--- src/rtl/seg_pkg.sv ---
//------------------------------------------------------------------------------
// seg_pkg
// Shared constants for the multiplexed seven-segment scan controller:
// register offsets, SCAN register field positions, the active-low glyph
// table and a byte-enable merge helper.
// Revision: 1.0
//------------------------------------------------------------------------------
`default_nettype none

package seg_pkg;

  localparam logic [2:0] OFF_MASK = 3'd4;
  localparam logic [2:0] OFF_SCAN = 3'd5;

  // SCAN register layout: [19:0] divider, [31] enable
  localparam int SCAN_DIV_W  = 20;
  localparam int SCAN_EN_BIT = 31;

  // Active-low glyphs, bit6 = a ... bit0 = g. Packed so that GLYPH[n] is the
  // glyph for hex digit n (the highest index is listed first).
  localparam logic [15:0][6:0] GLYPH = {
    7'b0111000,  // F
    7'b0110000,  // E
    7'b1000010,  // d
    7'b0110001,  // C
    7'b1100000,  // b
    7'b0001000,  // A
    7'b0000100,  // 9
    7'b0000000,  // 8
    7'b0001111,  // 7
    7'b0100000,  // 6
    7'b0100100,  // 5
    7'b1001100,  // 4
    7'b0000110,  // 3
    7'b0010010,  // 2
    7'b1001111,  // 1
    7'b0000001   // 0
  };

  // Replace each byte lane of old_v whose enable bit is set with wd_v.
  function automatic logic [31:0] be_merge(input logic [31:0] old_v,
                                           input logic [31:0] wd_v,
                                           input logic [3:0]  be);
    logic [31:0] r;
    r = old_v;
    for (int i = 0; i < 4; i++) begin
      if (be[i]) r[8*i +: 8] = wd_v[8*i +: 8];
    end
    return r;
  endfunction

endpackage

`default_nettype wire

--- src/rtl/seg7_decode.sv ---
//------------------------------------------------------------------------------
// seg7_decode
// Combinational nibble to active-low seven-segment decode with blank and
// decimal point.
//   nibble in  4  hex digit to show
//   blank  in  1  1 = all segments off
//   dp     in  1  1 = decimal point lit
//   seg    out 8  {dp, glyph[6:0]}, active-low
// Revision: 1.0
//------------------------------------------------------------------------------
`default_nettype none

module seg7_decode
  import seg_pkg::*;
(
  input  logic [3:0] nibble,
  input  logic       blank,
  input  logic       dp,
  output logic [7:0] seg
);

  always_comb begin
    seg = 8'hFF;
    if (!blank) seg = {~dp, GLYPH[nibble]};
  end

endmodule

`default_nettype wire

--- src/rtl/seg_scan_ctrl.sv ---
//------------------------------------------------------------------------------
// seg_scan_ctrl
// Memory-mapped multiplexed seven-segment controller. Scans GROUPS groups of
// DIGITS common-select digits with a shared run-time divider.
//   CLK   in  1               clock
//   RST   in  1               synchronous active-high reset
//   WE    in  1               register write strobe
//   BE    in  4               byte enables for WD
//   ADDR  in  3               word offset (0..GROUPS-1 DATA, 4 MASK, 5 SCAN)
//   WD    in  32              write data
//   RD    out 32              read data (combinational)
//   seg_o out GROUPS*8        per group {dp,glyph}, active-low
//   sel_o out GROUPS*DIGITS   per group one-hot digit select, active-high
// Revision: 1.0
//------------------------------------------------------------------------------
`default_nettype none

module seg_scan_ctrl
  import seg_pkg::*;
#(
  parameter int GROUPS   = 2,
  parameter int DIGITS   = 4,
  parameter int SCAN_DIV = 50000
) (
  input  logic                       CLK,
  input  logic                       RST,
  input  logic                       WE,
  input  logic [3:0]                 BE,
  input  logic [2:0]                 ADDR,
  input  logic [31:0]                WD,
  output logic [31:0]                RD,
  output logic [GROUPS*8-1:0]        seg_o,
  output logic [GROUPS*DIGITS-1:0]   sel_o
);

  localparam int             IW   = (DIGITS > 1) ? $clog2(DIGITS) : 1;
  localparam int             DW   = 4 * DIGITS;
  localparam logic [IW-1:0]  LAST = IW'(DIGITS - 1);

  logic [GROUPS-1:0][DW-1:0]   data_all;
  logic [31:0]                 mask;
  logic [SCAN_DIV_W-1:0]       divider;
  logic [SCAN_DIV_W-1:0]       counter;
  logic                        enable;
  logic [IW-1:0]               idx;
  logic [IW-1:0]               idx_nx;
  logic                        advance;

  assign advance = enable && (counter == '0);
  assign idx_nx  = (idx == LAST) ? '0 : idx + 1'b1;

  // Control registers and the shared scan counter / digit index.
  always_ff @(posedge CLK) begin
    if (RST) begin
      mask    <= '0;
      divider <= SCAN_DIV_W'(SCAN_DIV);
      enable  <= 1'b1;
      counter <= SCAN_DIV_W'(SCAN_DIV);
      idx     <= LAST;
    end else begin
      if (WE && ADDR == OFF_MASK) mask <= be_merge(mask, WD, BE);
      if (WE && ADDR == OFF_SCAN) begin
        if (BE[0]) divider[7:0]   <= WD[7:0];
        if (BE[1]) divider[15:8]  <= WD[15:8];
        if (BE[2]) divider[19:16] <= WD[19:16];
        if (BE[3]) enable         <= WD[SCAN_EN_BIT];
      end
      // The reload uses the divider as it stands before any same-edge write,
      // so a divider write only matters from the following reload.
      if (advance) begin
        counter <= divider;
        idx     <= idx_nx;
      end else if (enable) begin
        counter <= counter - 1'b1;
      end
    end
  end

  generate
    for (genvar g = 0; g < GROUPS; g++) begin : g_grp
      logic [DW-1:0] data;
      logic [3:0]    nib;
      logic          blank;
      logic          dp;
      logic [7:0]    seg;

      // Latches sample the registers before any write on the advance edge,
      // so a coincident DATA/MASK write appears on the next visit.
      always_ff @(posedge CLK) begin
        if (RST) begin
          data  <= '0;
          nib   <= '0;
          blank <= 1'b0;
          dp    <= 1'b0;
        end else begin
          if (WE && ADDR == 3'(g)) data <= DW'(be_merge(32'(data), WD, BE));
          if (advance) begin
            nib   <= data[4*int'(idx_nx) +: 4];
            blank <= mask[g*4 + int'(idx_nx)];
            dp    <= mask[16 + g*4 + int'(idx_nx)];
          end
        end
      end

      assign data_all[g] = data;

      // Disabled display is forced dark through the blank input.
      seg7_decode u_dec (
        .nibble (nib),
        .blank  (blank | ~enable),
        .dp     (dp),
        .seg    (seg)
      );

      assign seg_o[8*g +: 8] = seg;

      for (genvar d = 0; d < DIGITS; d++) begin : g_dig
        assign sel_o[g*DIGITS + d] = enable && (idx == IW'(d));
      end
    end
  endgenerate

  always_comb begin
    RD = '0;
    for (int g = 0; g < GROUPS; g++) begin
      if (ADDR == 3'(g)) RD = 32'(data_all[g]);
    end
    if (ADDR == OFF_MASK) RD = mask;
    if (ADDR == OFF_SCAN) begin
      RD[SCAN_DIV_W-1:0] = divider;
      RD[SCAN_EN_BIT]    = enable;
    end
  end

endmodule

`default_nettype wire

--- config.mk ---
export PLATFORM = ihp-sg13g2
export DESIGN_NAME = seg_scan_ctrl
export DESIGN_NICKNAME = d
export VERILOG_FILES = /design/src/rtl/seg_pkg.sv /design/src/rtl/seg7_decode.sv /design/src/rtl/seg_scan_ctrl.sv
export SDC_FILE = /design/constraint.sdc
export NUM_CORES = 1
export LEC_CHECK = 0
export ABC_AREA = 1
export ABC_CLOCK_PERIOD_IN_PS = 1720
export BUFFER_PORTS_ARGS = -buffer_cell sg13g2_buf_2
export CAP_MARGIN = 5
export CORE_MARGIN = 20
export CORE_UTILIZATION = 30
export CTS_BUF_LIST = sg13g2_buf_8
export CTS_CLUSTER_SIZE = 5
export DETAILED_ROUTE_END_ITERATION = 16
export GPL_ROUTABILITY_DRIVEN = 0
export MAX_ROUTING_LAYER = Metal4
export SLEW_MARGIN = 20
export SYNTH_ARGS = -nofsm -noshare
export SYNTH_HDL_FRONTEND = slang
export SYNTH_SLANG_ARGS = --single-unit
--- constraint.sdc ---
create_clock -name CLK -period 1.72 [get_ports CLK]
set_input_delay 0.258 -clock CLK [delete_from_list [all_inputs] [get_ports CLK]]
set_output_delay 0.258 -clock CLK [all_outputs]
set_load 0.02 [all_outputs]
# Word level (Yosys, flattened, before mapping)

Memories as Yosys holds them, arrays and structs flattened. A register that Yosys moved wholly into a read port is not among the register bits.
Cells that the tools add are included.

Output and inout port bits: 56
Logic and storage cells: 98
Memories kept: 2
Register bits after elaboration: 119
Bits of input ports: 42
Memory bits (read-only): 224

Memory list:

| name             | words | bits a word | read ports | clocked after memory_dff | write ports | RTL line          | RTL |
|---|---|---|---|---|---|---|---|
| (name not given) | 16    | 7           | 1          | 1                        | 0           | seg7_decode.sv:24 | `if (!blank) seg = {~dp, GLYPH[nibble]};` |
| (name not given) | 16    | 7           | 1          | 1                        | 0           | seg7_decode.sv:24 |  |

Shifts and indexed selects: 2
Magnitude comparators: 6
Multiplexer cells: 27
Add/subtract/negate cells: 5
Bitwise gates (word level): 5
Eq/ne operators: 6
Reduce and logical (&&, ||, !) cells: 25

Operator list:

| cell                                                                   | count |
|---|---|
| 32-bit two-way mux                                                     | 2 |
| 20-bit two-way mux                                                     | 3 |
| 16-bit by 5-bit variable part select with 4-bit output                 | 2 |
| 2-bit AND reduction                                                    | 12 |
| 20-bit logical NOT                                                     | 1 |
| 20-bit by 1-bit subtractor with 20-bit output (second input constant)  | 1 |
| 16-bit two-way mux                                                     | 1 |
| 4-bit two-way mux                                                      | 4 |
| 8-bit two-way mux                                                      | 2 |
| 1-bit binary-select mux with 5-bit select                              | 3 |
| 7-bit two-way mux                                                      | 2 |
| 5-bit by 2-bit adder with 6-bit output (first input constant)          | 2 |
| 6-bit < comparator (second input constant)                             | 2 |
| 4-bit by 5-bit < comparator with 1-bit output (second input constant)  | 2 |
| 1-bit logical AND                                                      | 9 |
| 1-bit two-way mux                                                      | 8 |
| 3-bit equality test (second input constant)                            | 2 |
| 2-bit by 6-bit < comparator with 1-bit output (second input constant)  | 1 |
| 4-bit by 6-bit < comparator with 1-bit output (second input constant)  | 1 |
| 3-bit by 2-bit adder with 4-bit output (first input constant)          | 1 |
| 2-bit equality test (second input constant)                            | 2 |
| 3-bit by 1-bit equality test with 1-bit output (second input constant) | 1 |
| 3-bit logical NOT                                                      | 1 |
| 1-bit inverter                                                         | 3 |
| 7 further kinds                                                        | 8 |

# Depth between registers and ports, before layout

Gate-level depths: netlist of run 1.

Depth in word-level cells: 6
Depth in mapped cells: 15
Gate-level depth less buffers: 13

# Modules after synthesis

Synthesis of run 1 repeated with hierarchy kept, for this count alone.

Cells, all modules: 815
Area, all modules: 11887.6 um^2

By module, submodules not included:

| module                       | instances | area each (um^2) | sequential area each (um^2) | cells each |
|---|---|---|---|---|
| seg_scan_ctrl                | 1         | 11100.2          | 5829.7                      | 731 |
| seg7_decode (g_grp[1].u_dec) | 1         | 422.8            | 0.0                         | 45 |
| seg7_decode (g_grp[0].u_dec) | 1         | 364.7            | 0.0                         | 39 |

# Least setup slack after synthesis of run 1

OpenSTA, ideal clock, no wires.

Path kind: flip-flop to flip-flop
Start point: reg counter[0]
End point: reg with a tool-made name
Data arrival time: 1.281 ns
Required time: 1.602 ns
Stages on the path, launching flop included: 15
Slack: 0.320 ns
Clock period less this slack: 1.400 ns
Path buffers: 1
Library setup time: 0.118 ns
Path through: dfrbpq_1 nor2_2 nand2_2 nor2_2 nand2_2 nor3_2 nand3_1 buf_4 nand2b_2 nand3_1 nor2_2 nand2_2 nand2_1 nand2_1 nand2_1

RTL lines:

| element                  | RTL line            | RTL |
|---|---|---|
| start: declaration       | seg_scan_ctrl.sv:43 | `logic [SCAN_DIV_W-1:0] counter;` |
| start signal: assignment | seg_scan_ctrl.sv:58 | `counter <= SCAN_DIV_W'(SCAN_DIV);` |
| start signal: assignment | seg_scan_ctrl.sv:71 | `counter <= divider;` |
| start signal: assignment | seg_scan_ctrl.sv:74 | `counter <= counter - 1'b1;` |

==> impl_results.md, run 1 <==
* Status: complete, but fails checks
* Failing checks: fanout limit
* Combinational power share at 4.5%
* Register bit total from synthesis at 133
* Top-Level Pins at 98
* Ys Warns at 1
* H-tree depth at 5
* Hold buffer count at cts at 0
* Area grow syn2layout at 28.3%
* DIE AREA at 59700 sq um
* Crit-path cells: inv_1 -> nand2_1 -> inv_1 -> a21oi_1 -> and2_1 -> nand4_1 -> nand3_1 -> buf_4 -> nand3_1 -> buf_1 -> a22oi_1
* Routed vias at 6611
* Hold/Removal Path Class: in -> reg
* Min setup slack post-route at 143 ps
* Vias in the first global route at 6633
* RR Startpoint: idx[0]$_SDFFE_PP1P_
* Num CTS Buffers at 49
* Largest net degree at the start of global routing at 17
* Reg area at 6520 sq um
* CTS tree: built
* Leak pwr at 1620 nW
* Net Sw Frac at 16.7%
* Hold path depth at 3
* Initial core utilization at 30.7%
* Distinct cells, synth at 29
* Final nets at 1214
* Starting DRT DRC Count at 371
* Worst-path clk slew at 30 ps
* Max-slew violation count at 0
* Critical path class: reg -> reg
* First-pass GRT wire length at 44700 microns
* Worst VDD drop at 12.3 mV
* Final period demand of the worst path at 1580 ps
* Slew of the pin with the lowest slew margin at 373 ps
* Power per cell area at 481 nW/um^2
* Reg power frac at 55.1%
* Pre-CTS setup slack at -28.2 ps
* Max-cap violations at 0
* Clk root buf: buf_8
* Internal reg-to-reg setup slack at 140 ps
* Simple-gate share of the synthesized area at 18.4%
* Final ANT Viol Nets at 0
* Initial antenna violation count at 0
* Clock Latency Late Sink at 310 ps
* First-pass DRT Iterations at 4
* I/O Buffers at 97
* Core area at 40900 sq um
* Post-DP Area at 14600 sq um
* Skew final at 7.22 ps
* Maximum fanout along the worst path at 8
* Row count at 53
* HPWL after DPL at 23600 microns
* CP delay by family, top: simple AND/OR/NAND/NOR gates
* CP Launch Type: flip-flop
* Largest stage delay, worst path at 230 ps
* Worst-case reg-to-reg path depth at 11
* Clk pwr share at 40.4%
* Synth Instances at 838
* WP buf/inv at 4
* CTS sink cnt at 133
* Worst min-delay path startpoint: WD[29]
* Wire length per cell at 25.2 microns
* Syn Std Cell Area at 12500 sq um
* Slew margin rel. at 85.1%
* Min-Delay Endpoint: mask[29]$_SDFFE_PP0P_
* Proportion of synthesized area in mux cells at 0%
* All-Layer GR Usage at 9.23%
* Kind of end point of the critical path: flip-flop
* Fill count at 2623
* Final WL at 29600 microns
* # setup viols final at 0
* Mean post-synth cell area at 15.0 sq um
* Final Instance Area at 16100 sq um
* Largest family of logic cells by synthesized area: compound AO/OA/AOI/OAI gates
* Area of the multi-input gates at 5080 sq um
* Endpoints failing hold at 0
* Pins over their fanout limit at 1
* Critical Path RT at 1890 ps
* Drt drc at 0
* Register area share after synthesis at 52.0%
* Final worst path period share at 91.7%
* Worst hold slack at 114 ps
* CP arrival at 1740 ps
* Slowest cell on crit path: dfrbpq_1
* Die X at 244 microns
* Number of inserted diodes at 0
* Complex-gate fraction of the synthesized area at 21.4%
* Grt ovf at 0
* Xor-xnor portion of the synthesized cell area at 0.579%
* Die H at 244 microns
* Fmax at 634 MHz
* NetSw at 0.00129 W
* Vias/cell at 5.63
* Longest Clk Path Bufs at 3
* Num tapcells at 0
* Layout cell share with drive strength beyond 1 at 17.4%
* Cell-internal power at 0.00644 W
[logic make-up (layout without fill, tap and decap cells)]
group | Yosys count | in the layout
xor+xnor | 5 | 5
flops | 133 | 133
compound gates | 282 | 282
buf+inv | 150 | 355
simple gates | 267 | 267
other cells | 1 | 133
[synth_stat cells]
cell type,n,area [sq um]
a21o_1,1,12.7
buf_2,9,81.6
nand4_1,8,87.1
nor2b_2,4,50.8
a22oi_1,46,499
inv_2,4,29.0
tiehi,1,7.26
nand2b_2,3,43.5
nand2_2,12,131
and2_1,6,54.4
nand3_1,24,218
a221oi_1,7,102
nor3_1,16,145
xnor2_1,5,72.6
nand3b_1,1,12.7
a21oi_1,113,1030
nor3_2,2,32.7
nand2b_1,29,263
nor4_1,2,21.8
nor2b_1,23,209
nor2_2,9,98.0
nor2_1,38,276
nand2_1,88,639
dfrbpq_1,133,6520
buf_4,1,14.5
buf_1,43,312
o21ai_1,115,1040
and3_1,2,25.4
inv_1,93,506
[stage by stage]
step / setup TNS [ps] / std cells / power [W] / util [%]
floorplan: 0 / 970 / 0.00449 / -
global placement: 0 / 1098 / 0.00462 / 35.8
detailed placement: -58.7 / 1100 / 0.00463 / 35.8
CTS: 0 / 1164 / 0.00776 / 39.0
global route: -118 / 1175 / 0.00797 / 39.3
finish: 0 / 1175 / 0.00773 / 39.3
[layout make-up]
cell class,count,share of cell area [%]
clock buffers,49,7.19
clock inverters,5,0.169
inverters,97,3.33
multi-input cells,554,31.6
flip-flops and latches,133,40.5
tie cells,133,6.01
repair buffers,204,11.2
[worst max path at each step]
stage                      endpoint  cells after the start               startpoint
after floorplan           flip-flop                     14  counter[0]$_SDFFE_PP0P_
after global placement    flip-flop                     11      idx[0]$_SDFFE_PP1P_
after detailed placement  flip-flop                     14  counter[0]$_SDFFE_PP0P_
after CTS                 flip-flop                     15  counter[0]$_SDFFE_PP0P_
after global routing      flip-flop                     13  counter[1]$_SDFFE_PP0P_
final                     flip-flop                     11      idx[0]$_SDFFE_PP1P_
[worst reg2reg max path: cells and delay by family (launching register included)]
family                 cells  stage delay (ps)
AOI/OAI and AO/OA          2              180
buffers and inverters      4              380
DFF                        1              230
and+or+nand+nor            5              660
[placed cells by master (no fill, tap or decap), drive strengths merged]
cell,netlist,final
nand3b,1,1
nor2,47,47
nor4,2,2
o21ai,115,115
nand2b,32,32
dfrbpq,133,133
nor3,18,18
a221oi,7,7
nand3,24,24
nor2b,27,27
nand2,100,100
a21oi,113,113
inv,97,102
xnor2,5,5
a22oi,46,46
and3,2,2
nand4,8,8
buf,53,253
tiehi,1,133
and2,6,6
a21o,1,1
[timing repair]
action                                  4_1_cts  5_1_grt
pin swaps                                     0        5
cloned                                        0        0
setup buffers                                10       11
gates resized for setup                       0        6
endpoints found under the setup margin        9       14
[per-layer routing]
| layer | routed length [microns] | track usage [%] | up-vias | part of all wire, % |
|---|---|---|---|---|
| Metal5 | 0 | - | - | 0 |
| Metal4 | 1160 | 0.133 | 0 | 3.9 |
| Metal3 | 13200 | 10.5 | 180 | 45 |
| Metal2 | 15300 | 16.8 | 2958 | 52 |
| Metal1 | - | - | 3473 | - |
[power by group through the flow]
stage               combinational, W  clock (W)  sequential, W
floorplan                   0.000207          0        0.00428
global placement            0.000332          0        0.00429
detailed placement          0.000337          0        0.00429
CTS                         0.000340    0.00316        0.00426
global route                0.000391    0.00331        0.00427
finish                      0.000350    0.00312        0.00426
(Power assumes the default switching activity.)
==> run 2: changes to the inputs <==
- CORE_MARGIN: 20 -> not set
==> impl_results.md, run 2 (synthesis results as in run 1) <==
* Status: complete, but fails checks
* Failing checks: fanout limit
* Initial core utilization at 30.7%
* Reg power frac at 55.4%
* # setup viols final at 0
* Most frequent cells in the layout: 133 x dfrbpq_1, 133 x tiehi, 115 x o21ai_1
* Final Instance Area at 15900 sq um
* Critical Path RT at 1900 ps
* DIE AREA at 57300 sq um
* Starting DRT DRC Count at 295
* Number of inserted diodes at 0
* Worst-path clk slew at 20 ps
* WL Metal3 at 13000 microns
* Layout cell share with drive strength beyond 1 at 17.1%
* Leak pwr at 1630 nW
* Core area at 40900 sq um
* Area grow syn2layout at 27.0%
* Clock Latency Late Sink at 300 ps
* Hold/Removal Path Class: in -> reg
* Die X at 239 microns
* Combinational power share at 4.3%
* Pins over their fanout limit at 1
* Post-DP Area at 14600 sq um
* Wire length per cell at 25.1 microns
* H-tree depth at 5
* Clk root buf: buf_8
* First-pass DRT Iterations at 4
* All-Layer GR Usage at 9.30%
* First-pass GRT wire length at 44200 microns
* CTS sink cnt at 133
* Max-slew violation count at 0
* Top-Level Pins at 98
* Row count at 53
* CP Launch Type: flip-flop
* Maximum fanout along the worst path at 8
* Power per cell area at 483 nW/um^2
* Routed vias at 6582
* Max-cap violations at 0
* HPWL after DPL at 23300 microns
* Initial antenna violation count at 0
* Num tapcells at 0
* Worst VDD drop at 4.74 mV
* Skew final at 6.99 ps
* Final ANT Viol Nets at 0
* Endpoints failing hold at 0
* Clk pwr share at 40.2%
* Num CTS Buffers at 49
* Final nets at 1200
* I/O Buffers at 97
* Slew of the pin with the lowest slew margin at 374 ps
* Max Used Layer: Metal4
* Largest net degree at the start of global routing at 17
* Critical path class: reg -> reg
* Final period demand of the worst path at 1580 ps
* Slew margin rel. at 85.1%
* Final worst path period share at 92.1%
* Grt ovf at 0
* Worst hold slack at 118 ps
* Vias/cell at 5.67
* Fmax at 631 MHz
* Die H at 239 microns
* WL Metal4 at 1270 microns
* Drt drc at 0
* Final WL at 29100 microns
* NetSw at 0.00126 W
* CTS tree: built
* Cell-internal power at 0.00643 W
* Kind of end point of the critical path: flip-flop
* Longest Clk Path Bufs at 3
* Metal2 WL at 14800 microns
* CP arrival at 1770 ps
* Vias in the first global route at 6585
* Net Sw Frac at 16.4%
-- run 2: layout make-up --
class | count | area [sq um]
clock inverters | 5 | 27.2
tie cells | 133 | 965
fillers | 2615 | 25000
clock buffers | 49 | 1160
repair buffers | 190 | 1640
inverters | 97 | 535
flip-flops and latches | 133 | 6520
multi-input cells | 554 | 5070
-- run 2: final timing paths --
path,start,endpoint,cells after the start,slack [ps]
hold / removal,WD[26],mask[26]$_SDFFE_PP0P_,3,120
setup / recovery,counter[0]$_SDFFE_PP0P_,flip-flop,13,140
setup reg to reg,counter[0]$_SDFFE_PP0P_,flip-flop,13,140
hold reg to reg,g_grp[1].data[5]$_SDFFE_PP0P_,g_grp[1].data[5]$_SDFFE_PP0P_,2,310
-- run 2: stage by stage --
step / setup TNS (ps) / setup slack [ps] / util [%] / power [W] / cells
5_1_grt: -23.0 / -16.9 / 38.9 / 0.00792 / 1161
3_3_place_gp: 0 / 61.6 / 35.7 / 0.00462 / 1095
4_1_cts: 0 / 4.22 / 38.7 / 0.00772 / 1153
2_1_floorplan: 0 / 320 / - / 0.00449 / 970
6_report: 0 / 135 / 38.9 / 0.00769 / 1161
3_5_place_dp: -23.1 / -23.1 / 35.7 / 0.00462 / 1095
-- run 2: what timing repair did --
action | in CTS | in global routing
endpoints found under the setup margin | 6 | 16
setup buffers | 4 | 8
resized for setup | 0 | 3
hold buffers | 0 | 0
pin swaps | 0 | 1
-- run 2: critical path: stages, from the launching register on --
cell	delay [ps]
dfrbpq_1	200
nor2_2	70
nand2_2	80
nor2_2	90
nand2_2	80
nor3_2	150
nand3_1	150
buf_4	130
nand2b_2	40
nor2b_2	150
nand3_1	160
nor2_1	90
nor2b_1	50
nand2_1	30
-- run 2: power by group through the flow --
stage	logic (W)	registers (W)	clock network, W
floorplan	0.000207	0.00428	0
global placement	0.000326	0.00429	0
detailed placement	0.000328	0.00429	0
CTS	0.000329	0.00426	0.00313
global route	0.000377	0.00426	0.00328
finish	0.000333	0.00426	0.00309
-- run 2: routing by layer --
| metal | vias to the layer above | global-route usage, % |
|---|---|---|
| Metal5 | - | - |
| Metal1 | 3449 | - |
| Metal2 | 2938 | 16.7 |
| Metal4 | 0 | 0.145 |
| Metal3 | 195 | 10.7 |
==> run 3: changes to the inputs <==
- CORE_UTILIZATION: 30 -> 48
- MAX_ROUTING_LAYER: Metal4 -> not set
- PLACE_DENSITY: not set -> 0.7
==> impl_results.md, run 3 (synthesis results as in run 1) <==
* Reg area at 6520 sq um
* Critical Path Most Common Cell: nand2_1
* Metal2 WL at 14800 microns
* Maximum fanout along the worst path at 7
* Top-Level Pins at 98
* Vias/cell at 5.71
* WP buf/inv at 5
* Clk root buf: buf_8
* Crit-path cells: nor2_2 -> nand2_2 -> nor2_1 -> nand2_2 -> nor3_2 -> nand3_1 -> buf_4 -> buf_1 -> buf_1 -> nand2b_1 -> nand3_1 -> buf_4 -> inv_2 -> nand2_1 -> nand2_1 -> nand2_1 -> nand2_1
* CTS tree: built
* Number of inserted diodes at 0
* Clock Latency Late Sink at 300 ps
* # setup viols final at 0
* DIE AREA at 38600 sq um
* Final ANT Viol Nets at 0
* Pins over their fanout limit at 1
* Power per cell area at 481 nW/um^2
* Max-cap violations at 0
* Num tapcells at 0
* Worst-path clk slew at 20 ps
* HPWL after DPL at 22100 microns
* All-Layer GR Usage at 9.83%
* CP Launch Type: flip-flop
* I/O Buffers at 97
* Critical Path RT at 1900 ps
* Area grow syn2layout at 28.1%
* First-pass DRT Iterations at 5
* Fmax at 611 MHz
* Largest net degree at the start of global routing at 17
* Worst hold slack at 121 ps
* First-pass GRT wire length at 44000 microns
* Max-slew violation count at 0
* Placed Cells at 1092
* Skew final at 6.31 ps
* WL Metal3 at 12600 microns
* WL Metal4 at 1010 microns
* CP arrival at 1820 ps
* Die X at 197 microns
* Layout cell share with drive strength beyond 1 at 17.9%
* Post-DP Area at 14600 sq um
* Initial antenna violation count at 0
* Final WL at 28400 microns
* Vias in the first global route at 6612
* Pre-CTS setup slack at 3.64 ps
* Most frequent cells in the layout: 133 x tiehi, 130 x dfrbpq_1, 115 x o21ai_1
* Critical path class: reg -> reg
* Starting DRT DRC Count at 459
* Final worst path period share at 95.1%
* Slew margin rel. at 79.8%
* Hold/Removal Path Class: in -> reg
* CTS sink cnt at 133
* Final nets at 1209
* Core area at 25600 sq um
* Grt ovf at 0
* Leading cell type in the layout, fill and taps excluded: tiehi
* Drt drc at 0
* Initial core utilization at 48.9%
* Slowest cell on crit path: dfrbpq_1
* CP delay by family, top: simple AND/OR/NAND/NOR gates
* Final Instance Area at 16100 sq um
* Row count at 42
* Kind of end point of the critical path: flip-flop
* Num CTS Buffers at 49
* Fill count at 1395
* Area of the multi-input gates at 5070 sq um
* Leak pwr at 680 nW
* Status: complete, but fails checks
* Min setup slack post-route at 84.3 ps
* Die H at 197 microns
* Final period demand of the worst path at 1640 ps
* Failing checks: fanout limit
* Post-Layout Cell Count at 1170
* Longest Clk Path Bufs at 3
* Endpoints failing hold at 0
* Worst VDD drop at 11.4 mV
* Routed vias at 6677
* Wire length per cell at 24.3 microns
* H-tree depth at 5
* Largest stage delay, worst path at 200 ps
* Slew of the pin with the lowest slew margin at 506 ps
[run 3: cell count changes in the layout (fill, tap and decap cells not counted), moves of 2 or more]
cell,previous run,this run
buf_1,77,80
buf_2,104,107
buf_8,50,54
dfrbpq_1,133,130
dfrbpq_2,0,3
nor2_1,37,35
nor2_2,10,12
[run 3: final timing paths]
check                            startpoint                        endpoint  slack (ps)  cells after the start
max                 counter[6]$_SDFFE_PP1P_                       flip-flop          80                     17
min                                  WD[21]           mask[21]$_SDFFE_PP0P_         120                      3
max reg2reg         counter[6]$_SDFFE_PP1P_                       flip-flop          80                     17
min reg2reg  g_grp[1].data[15]$_SDFFE_PP0P_  g_grp[1].data[15]$_SDFFE_PP0P_         310                      2
[run 3: what timing repair did]
| item | 4_1_cts | 5_1_grt |
|---|---|---|
| gates cloned | 0 | 0 |
| setup buffers | 1 | 23 |
| endpoints found under the setup margin | 4 | 33 |
| hold buffers | 0 | 0 |
| pin swaps | 0 | 11 |
| gates resized for setup | 0 | 13 |
[run 3: area by class of cell]
class                      instances  share of cell area [%]
timing repair buffer             199                    11.0
inverter                          97                    3.35
clock buffer                      49                    7.20
tie                              133                    6.01
clock inverter                     5                   0.170
multi-input combinational        554                    31.6
sequential                       133                    40.6
[run 3: metal layers]
layer,part of all wire (%),GRT usage (%),up-vias
Metal5,0.0070,0,-
Metal4,3.6,0.264,2
Metal3,44,15.6,171
Metal2,52,24.4,3033
Metal1,-,-,3471
[run 3: per-stage QoR]
step / utilization [%] / total power, W / TNS [ps]
detailed placement: 57.0 / 0.00462 / 0
finish: 62.7 / 0.00773 / 0
CTS: 61.7 / 0.00773 / 0
global placement: 57.0 / 0.00461 / 0
floorplan: - / 0.00449 / 0
global route: 62.7 / 0.00795 / -298
[run 3: power breakdown]
group          switching [W]  internal, W
Combinational       0.000219     0.000121
Sequential         0.0000355      0.00423
Clock                0.00103      0.00209
[run 3: tightest hold or removal path, delay by kind of cell]
family | cells | cell delay, ps
buf+inv | 2 | 90
compound gates | 1 | 40
